<file path="config.mk">
export PLATFORM = asap7
export DESIGN_NAME = sayuru_port_arbiter
export DESIGN_NICKNAME = d
export VERILOG_FILES = /design/src/rtl/sayuru_port_arbiter.sv
export SDC_FILE = /design/constraint.sdc
export NUM_CORES = 1
export LEC_CHECK = 0
export BUFFER_PORTS_ARGS = -buffer_cell BUFx2_ASAP7_75t_R
export CAP_MARGIN = 20
export CORE_MARGIN = 1.2
export CORE_UTILIZATION = 30
export CORNER = WC
export CTS_CLUSTER_SIZE = 12
export DETAILED_ROUTE_END_ITERATION = 7
export PLACE_DENSITY_LB_ADDON = 0.3
export SLEW_MARGIN = 20
export SYNTH_ARGS = -nofsm -noshare
export SYNTH_HDL_FRONTEND = slang
export SYNTH_SLANG_ARGS = --single-unit
</file>
<file path="constraint.sdc">
# times in ps, capacitances in fF
create_clock -name clk_i -period 408 [get_ports clk_i]
set_input_delay 40.8 -clock clk_i [delete_from_list [all_inputs] [get_ports clk_i]]
set_output_delay 40.8 -clock clk_i [all_outputs]
set_load 0.5 [all_outputs]
</file>
<file path="src/rtl/sayuru_port_arbiter.sv">
// Two-port round-robin arbiter in front of the Sayuru cache slave port.
// One transaction in flight; the downstream request is latched and held until its response.
module sayuru_port_arbiter #(
  parameter int ADDR_WIDTH = 16,
  parameter int DATA_WIDTH = 32
) (
  input  logic                    clk_i,
  input  logic                    rst_i,
  input  logic                    s0_req_i,
  output logic                    s0_gnt_o,
  output logic                    s0_rvalid_o,
  input  logic [ADDR_WIDTH-1:0]   s0_addr_i,
  input  logic                    s0_we_i,
  input  logic [DATA_WIDTH/8-1:0] s0_be_i,
  input  logic [DATA_WIDTH-1:0]   s0_wdata_i,
  output logic [DATA_WIDTH-1:0]   s0_rdata_o,
  input  logic                    s1_req_i,
  output logic                    s1_gnt_o,
  output logic                    s1_rvalid_o,
  input  logic [ADDR_WIDTH-1:0]   s1_addr_i,
  input  logic                    s1_we_i,
  input  logic [DATA_WIDTH/8-1:0] s1_be_i,
  input  logic [DATA_WIDTH-1:0]   s1_wdata_i,
  output logic [DATA_WIDTH-1:0]   s1_rdata_o,
  output logic                    m_req_o,
  input  logic                    m_gnt_i,
  input  logic                    m_rvalid_i,
  output logic [ADDR_WIDTH-1:0]   m_addr_o,
  output logic                    m_we_o,
  output logic [DATA_WIDTH/8-1:0] m_be_o,
  output logic [DATA_WIDTH-1:0]   m_wdata_o,
  input  logic [DATA_WIDTH-1:0]   m_rdata_i,
  output logic [31:0]             grant_count0,
  output logic [31:0]             grant_count1,
  output logic [1:0]              fsm_state
);

  typedef enum logic [1:0] {
    IDLE        = 2'd0,
    ISSUE       = 2'd1,
    WAIT_RVALID = 2'd2
  } state_t;

  state_t state;
  logic   owner;
  logic   last;
  logic   pick;
  logic   gnt_fire;
  logic   resp_fire;

  assign fsm_state = state;

  // Handshake: a master holds req until it sees gnt; gnt is a one-cycle pulse
  // mirroring m_gnt_i, and rvalid/rdata arrive later as a one-cycle pulse.
  always_comb begin
    pick      = (s0_req_i && s1_req_i) ? ~last : s1_req_i;
    gnt_fire  = (state == ISSUE) && m_gnt_i;
    resp_fire = m_rvalid_i && ((state == WAIT_RVALID) || gnt_fire);
    m_req_o   = (state != IDLE) && !m_rvalid_i;
    s0_gnt_o    = 1'b0;
    s1_gnt_o    = 1'b0;
    s0_rvalid_o = 1'b0;
    s1_rvalid_o = 1'b0;
    s0_rdata_o  = '0;
    s1_rdata_o  = '0;
    if (owner) begin
      s1_gnt_o    = gnt_fire;
      s1_rvalid_o = resp_fire;
      s1_rdata_o  = resp_fire ? m_rdata_i : '0;
    end else begin
      s0_gnt_o    = gnt_fire;
      s0_rvalid_o = resp_fire;
      s0_rdata_o  = resp_fire ? m_rdata_i : '0;
    end
  end

  always_ff @(posedge clk_i) begin
    if (rst_i) begin
      state        <= IDLE;
      owner        <= 1'b0;
      last         <= 1'b1;
      m_addr_o     <= '0;
      m_we_o       <= 1'b0;
      m_be_o       <= '0;
      m_wdata_o    <= '0;
      grant_count0 <= '0;
      grant_count1 <= '0;
    end else begin
      case (state)
        IDLE: begin
          if (s0_req_i || s1_req_i) begin
            owner     <= pick;
            m_addr_o  <= pick ? s1_addr_i  : s0_addr_i;
            m_we_o    <= pick ? s1_we_i    : s0_we_i;
            m_be_o    <= pick ? s1_be_i    : s0_be_i;
            m_wdata_o <= pick ? s1_wdata_i : s0_wdata_i;
            state     <= ISSUE;
          end
        end
        ISSUE: begin
          if (m_gnt_i) begin
            if (owner) grant_count1 <= grant_count1 + 32'd1;
            else       grant_count0 <= grant_count0 + 32'd1;
            // A grant that coincides with the response closes the transaction at once.
            if (m_rvalid_i) begin
              last  <= owner;
              state <= IDLE;
            end else begin
              state <= WAIT_RVALID;
            end
          end
        end
        WAIT_RVALID: begin
          if (m_rvalid_i) begin
            last  <= owner;
            state <= IDLE;
          end
        end
        default: state <= IDLE;
      endcase
    end
  end

endmodule

</file>
---- Yosys cells after proc, flatten, opt, wreduce, memory -nomap -nowiden ----
Index checks and enable logic that the tools add are counted.
storage, ports and cells
  register bits after elaboration ......... 121
  latch bits .............................. 0
  memory bits (writable) .................. 0
  memory bits (read-only) ................. 0
  output and inout bits ................... 188
  logic and storage cells ................. 53
  memories ................................ 0
operators by class
  add/subtract/negate cells ............... 2
  multiply operators ...................... 0
  div/mod/pow operators ................... 0
  order comparisons ....................... 0
  equality and inequality tests ........... 5
  shifts and indexed selects .............. 0
  multiplexer cells ....................... 20
  bitwise gates (word level) .............. 2
  reduce and logical (&&, ||, !) cells .... 15
operator list
  operator                                             count
  2-to-1 mux 32 bit                                    4
  adder 32 x 1 -> 32 bit, second input constant        2
  2-to-1 mux 16 bit                                    1
  AND reduction 3 bit                                  3
  2-to-1 mux 1 bit                                     8
  2-to-1 mux 2 bit                                     4
  != test 2 bit, second input constant                 3
  case mux 2 bit (3 select lines)                      1
  logical AND 1 bit                                    4
  2-to-1 mux 4 bit                                     1
  AND reduction 2 bit                                  2
  nonzero test 2 bit                                   2
  equality test 2 x 1 -> 1 bit, second input constant  1
  equality test 2 bit, second input constant           1
  zero test 2 bit                                      1
  logical OR 1 bit                                     2
  NOT 1 bit                                            2
  case mux 1 bit (2 select lines)                      1
  zero test 1 bit                                      1

---- Logic depth before layout (Yosys ltp) ----
  word-level depth ........................ 6
  mapped depth ............................ 8
  depth with buffers taken out ............ 5

---- Worst setup path before layout ----
No wires, ideal clock.
  kind .................................... register -> register
  start ................................... reg grant_count0[1]
  end ..................................... reg grant_count0[27]
  arrival time ............................ 434.7 ps
  required time ........................... 378.2 ps
  slack ................................... -56.5 ps
  stages on the path, launching flop included .. 6
  path through ............................ DFFHQNx1 OR4x1 OR5x1 OR5x1 OR4x1 NAND2x2
between the ends
  longest elaborated chain between the ends .. 1
RTL lines
  what                      line  source
  start: declaration        33    output logic [31:0] grant_count0,
  start signal: assignment  103   else grant_count0 <= grant_count0 + 32'd1;
  adder 32 x 1 -> 32 bit    103
No other way between the ends.
A chain may end at the register's enable or synchronous reset.

---- Final worst setup path ----
  start ................................... reg state[1] (netlist: fsm_state[1])
  end ..................................... out s0_rdata_o[5]
between the ends
  longest elaborated chain between the ends .. 6
  elaborated cells between the ends (all ways) .. 7
  those cells by class .................... eq/ne: 2; mux: 2; reduce/logical: 3
RTL lines
  what                          line  source
  start: declaration            44    state_t state;
  start signal: assignment      79    state <= IDLE;
  start signal: assignment      97    state <= ISSUE;
  start signal: assignment      107   state <= IDLE;
  equality test 2 x 1 -> 1 bit  57    gnt_fire = (state == ISSUE) && m_gnt_i;
  logical AND 1 bit             57
  logical OR 1 bit (*)          58    resp_fire = m_rvalid_i && ((state == WAIT_RVALID) || gnt_fire);
  logical AND 1 bit (*)         58
  2-to-1 mux 32 bit (*)         73    s0_rdata_o = resp_fire ? m_rdata_i : '0;
  2-to-1 mux 32 bit (*)         66    if (owner) begin
  end: declaration              16    output logic [DATA_WIDTH-1:0] s0_rdata_o,
Every way passes the cells marked *; elsewhere a longest branch is shown, timed or not.

==> impl_metrics.py <==
metrics = {
    "cts": {
        "htreeDepth": 4,
        "clk_latency_ps": 125,
        "clk_pin_slew_ps": 23,
        "cts_max_path_buffers": 2,
        "cts.sinks": 121,
        "cts-root-buf": "BUFx4",
        "tritoncts": "done",
        "cts_buffers": 17,
    },
    "pwr": {
        "peakVddDrop_uv": 2620,
        "power.switching_w": 0.000182,
        "combPwrFrac_pct": 18.0,
        "swShare_pct": 22.8,
        "p_leak_nw": 2330,
        "power_report.internal_total_w": 0.000616,
        "clock_power_share_pct": 43.5,
        "p_seq_share_pct": 38.6,
        "p_per_area_mw_per_mm2": 5340,
    },
    "detailed_routing": {
        "drt_first_pass_iters": 4,
        "viasPerCell": 6.42,
        "wl_per_cell_um": 2.10,
        "drtAntennaViolNets": 0,
        "drt_iter0_markers": 123,
        "vias": 9663,
        "drc_errors": 0,
        "totalWireLength_um": 3170,
    },
    "sta": {
        "slew_violations": 0,
        "slew_headroom_pct": 64.9,
        "period_share_pct": 126,
        "finalHoldViolCount": 0,
        "setup_tns_ps": -7667,
        "worst_pin_slew_ps": 112,
        "rsz0062_at_grt": "yes",
        "fin_ws_ps": -105,
        "max_freq_ghz": 1.95,
        "fin_crit_ps": 513,
        "setup_viol": 118,
        "clock_skew_ps": 8.45,
        "whs_ps": 8.54,
    },
    "place": {
        "post-place-ws_ps": -17.7,
        "place.gp.congestion": 0.548,
        "dp_hpwl_um": 2360,
        "numPortBuffers": 331,
    },
    "global_route": {
        "globalRouteOverflowTotal": 0,
        "grt.total_usage_pct": 8.27,
        "grt_pass1_vias": 9043,
        "grt_max_degree": 41,
        "grt_first_pass_wirelength_um": 4790,
    },
    "finish": {
        "mostFrequentLayoutCell": "BUFx2",
        "final_cell_mix": "BUFx2, AND2x2, INVx1",
        "syn_to_final_growth_pct": 42.9,
        "diodes": 0,
        "drive_above_1_share_pct": 61.9,
        "nets": 1500,
    },
    "outcome": {
        "violations": "negative setup slack",
        "status": "finished, violations left",
    },
    "logic_synthesis": {
        "yosys_warnings": 1,
        "ys_seq_area_share_pct": 33.6,
        "synthTopCellsByArea": "DFFHQNx1, AND2x2, BUFx2",
        "avgSynthCellArea_sq_um": 0.114,
        "ys_seq_elements": 121,
        "synth_cell_types": 30,
        "synth_top_area_share_pct": 33.6,
        "syn_area_sq_um": 105,
        "netlist.top_cell.by_area": "DFFHQNx1",
        "async_flop_share_pct": 0,
        "syn-num-nets": 1062,
        "syn_inst": 918,
        "ys.flop_type": "DFFHQNx1",
    },
    "critical_path": {
        "setup.worst_path.class": "flip-flop to output port",
        "required_ps": 367,
        "startpoint_type": "flip-flop",
        "worstSetupEndpointType": "output port",
        "critPathBufInv": 3,
        "max_stage_delay_ps": 85,
        "ff2ff_setup_slack_ps": -49,
        "crit_family": "simple AND/OR/NAND/NOR gates",
        "crit_path_max_fanout": 17,
        "cpMaxStageDelayCell": "DFFHQNx1",
        "critPathArrivalTime_ps": 473,
        "timing.rr.start": "fsm_state[1]",
        "rr_worst_depth": 8,
        "path_cells": "INVx2, OR3x1, AO21x2, NOR2x2, BUFx12f, AND2x2, BUFx2",
        "reg2reg_to": "grant_count1[30]",
    },
    "die": {
        "fp.dieW_um": 21.1,
        "die_y_um": 21.1,
        "ios": 332,
        "die_area_sq_um": 445,
        "rows": 68,
        "start_util_pct": 30.7,
        "core_area_sq_um": 342,
    },
    "worst_hold_path": {
        "hp-class": "primary input to flip-flop",
        "min_to": "grant_count1[25]",
        "hold_start": "rst_i",
        "hold_depth": 4,
    },
    "run": {
        "drv_cap": 0,
    },
}
-- synthesized netlist by cell type, types with 2 or more instances --
cell,instances
OR4x1,36
AND2x2,148
OR4x2,4
NAND2x1,62
XNOR2x2,29
OAI21x1,13
NOR3x1,2
INVx1,130
OA31x2,5
AND5x1,5
AND4x1,3
BUFx2,105
OR5x1,22
OR3x1,33
AND3x1,21
OA21x2,18
XNOR2x1,2
NOR2x1,20
OR2x2,17
NAND2x2,2
DFFHQNx1,121
AO21x1,59
OA211x2,53
AOI21x1,2
-- layer usage --
| layer | track usage [%] | up-vias | part of all wire, % | routed length [um] |
|---|---|---|---|---|
| M6 | 0 | 6 | 0 | 0 |
| M7 | 0 | - | 0 | 0 |
| M1 | - | 3845 | - | - |
| M2 | 19.3 | 4948 | 41 | 1290 |
| M4 | 3.43 | 210 | 10 | 317 |
| M3 | 14.6 | 646 | 43 | 1360 |
| M5 | 3.40 | 8 | 6.3 | 200 |
-- worst reg2reg max path, delay by kind of cell (launching register included) --
| kind | cells | stage delay [ps] |
|---|---|---|
| buffers and inverters | 4 | 125 |
| DFF | 1 | 85 |
| and+or+nand+nor | 4 | 226 |
-- layout make-up --
cell class / count / area (sq um)
inverters: 131 / 5.79
fillers: 1700 / 192
clock buffers: 31 / 5.95
multi-input cells: 563 / 58.0
clock inverters: 1 / 0.0729
flip-flops and latches: 121 / 35.3
well taps: 136 / 3.97
repair buffers: 522 / 40.9
-- worst max path at each step --
stage                  endpoint       startpoint  depth (start not counted)
2_1_floorplan  grant_count0[27]  grant_count0[1]                          5
3_3_place_gp   grant_count0[19]  grant_count0[3]                          5
3_5_place_dp   grant_count0[19]  grant_count0[3]                          5
4_1_cts          s1_rdata_o[12]     fsm_state[1]                          7
5_1_grt           s0_rdata_o[5]     fsm_state[1]                          7
6_report          s0_rdata_o[5]     fsm_state[1]                          7
-- metrics by stage --
step	area [sq um]	util [%]	power, W	instances
floorplan	105	-	0.000406	918
global placement	134	39.2	0.000447	1381
detailed placement	134	39.2	0.000447	1381
CTS	147	42.9	0.000803	1492
global route	150	43.8	0.000826	1505
finish	150	43.8	0.000800	1505
-- sequential cells by signal (all words and copies together), names as in the netlist --
register,count
last,1
m_wdata_o,32
grant_count1,32
m_addr_o,16
fsm_state,2
m_be_o,4
grant_count0,32
m_we_o,1
owner,1
-- power by group through the flow --
stage                     logic [W]  registers, W  clock network [W]
final                      0.000144      0.000309           0.000348
after global placement     0.000130      0.000318                  0
after detailed placement   0.000129      0.000318                  0
after global routing       0.000152      0.000309           0.000364
after CTS                  0.000141      0.000309           0.000353
after floorplan           0.0000898      0.000316                  0
-- kinds of logic (layout without fill, tap and decap cells) --
| kind of cell | Yosys count | count (layout) | synth area share [%] |
|---|---|---|---|
| and+or+nand+nor | 377 | 380 | 33.2 |
| DFF | 121 | 121 | 33.6 |
| buffers and inverters | 237 | 685 | 12.9 |
| AOI/OAI and AO/OA | 152 | 152 | 15.6 |
| xor gates and xnor gates | 31 | 31 | 4.77 |
-- what timing repair did --
| item | 4_1_cts | 5_1_grt |
|---|---|---|
| hold endpoints to repair | 74 | 2 |
| setup buffers | 17 | 9 |
| gates cloned | 6 | 2 |
| resized for setup | 25 | 57 |
| hold buffers | 57 | 2 |
| setup endpoints to repair | 96 | 118 |
| pin swaps | 25 | 22 |
Note: power is estimated with default switching activity, not from simulation.
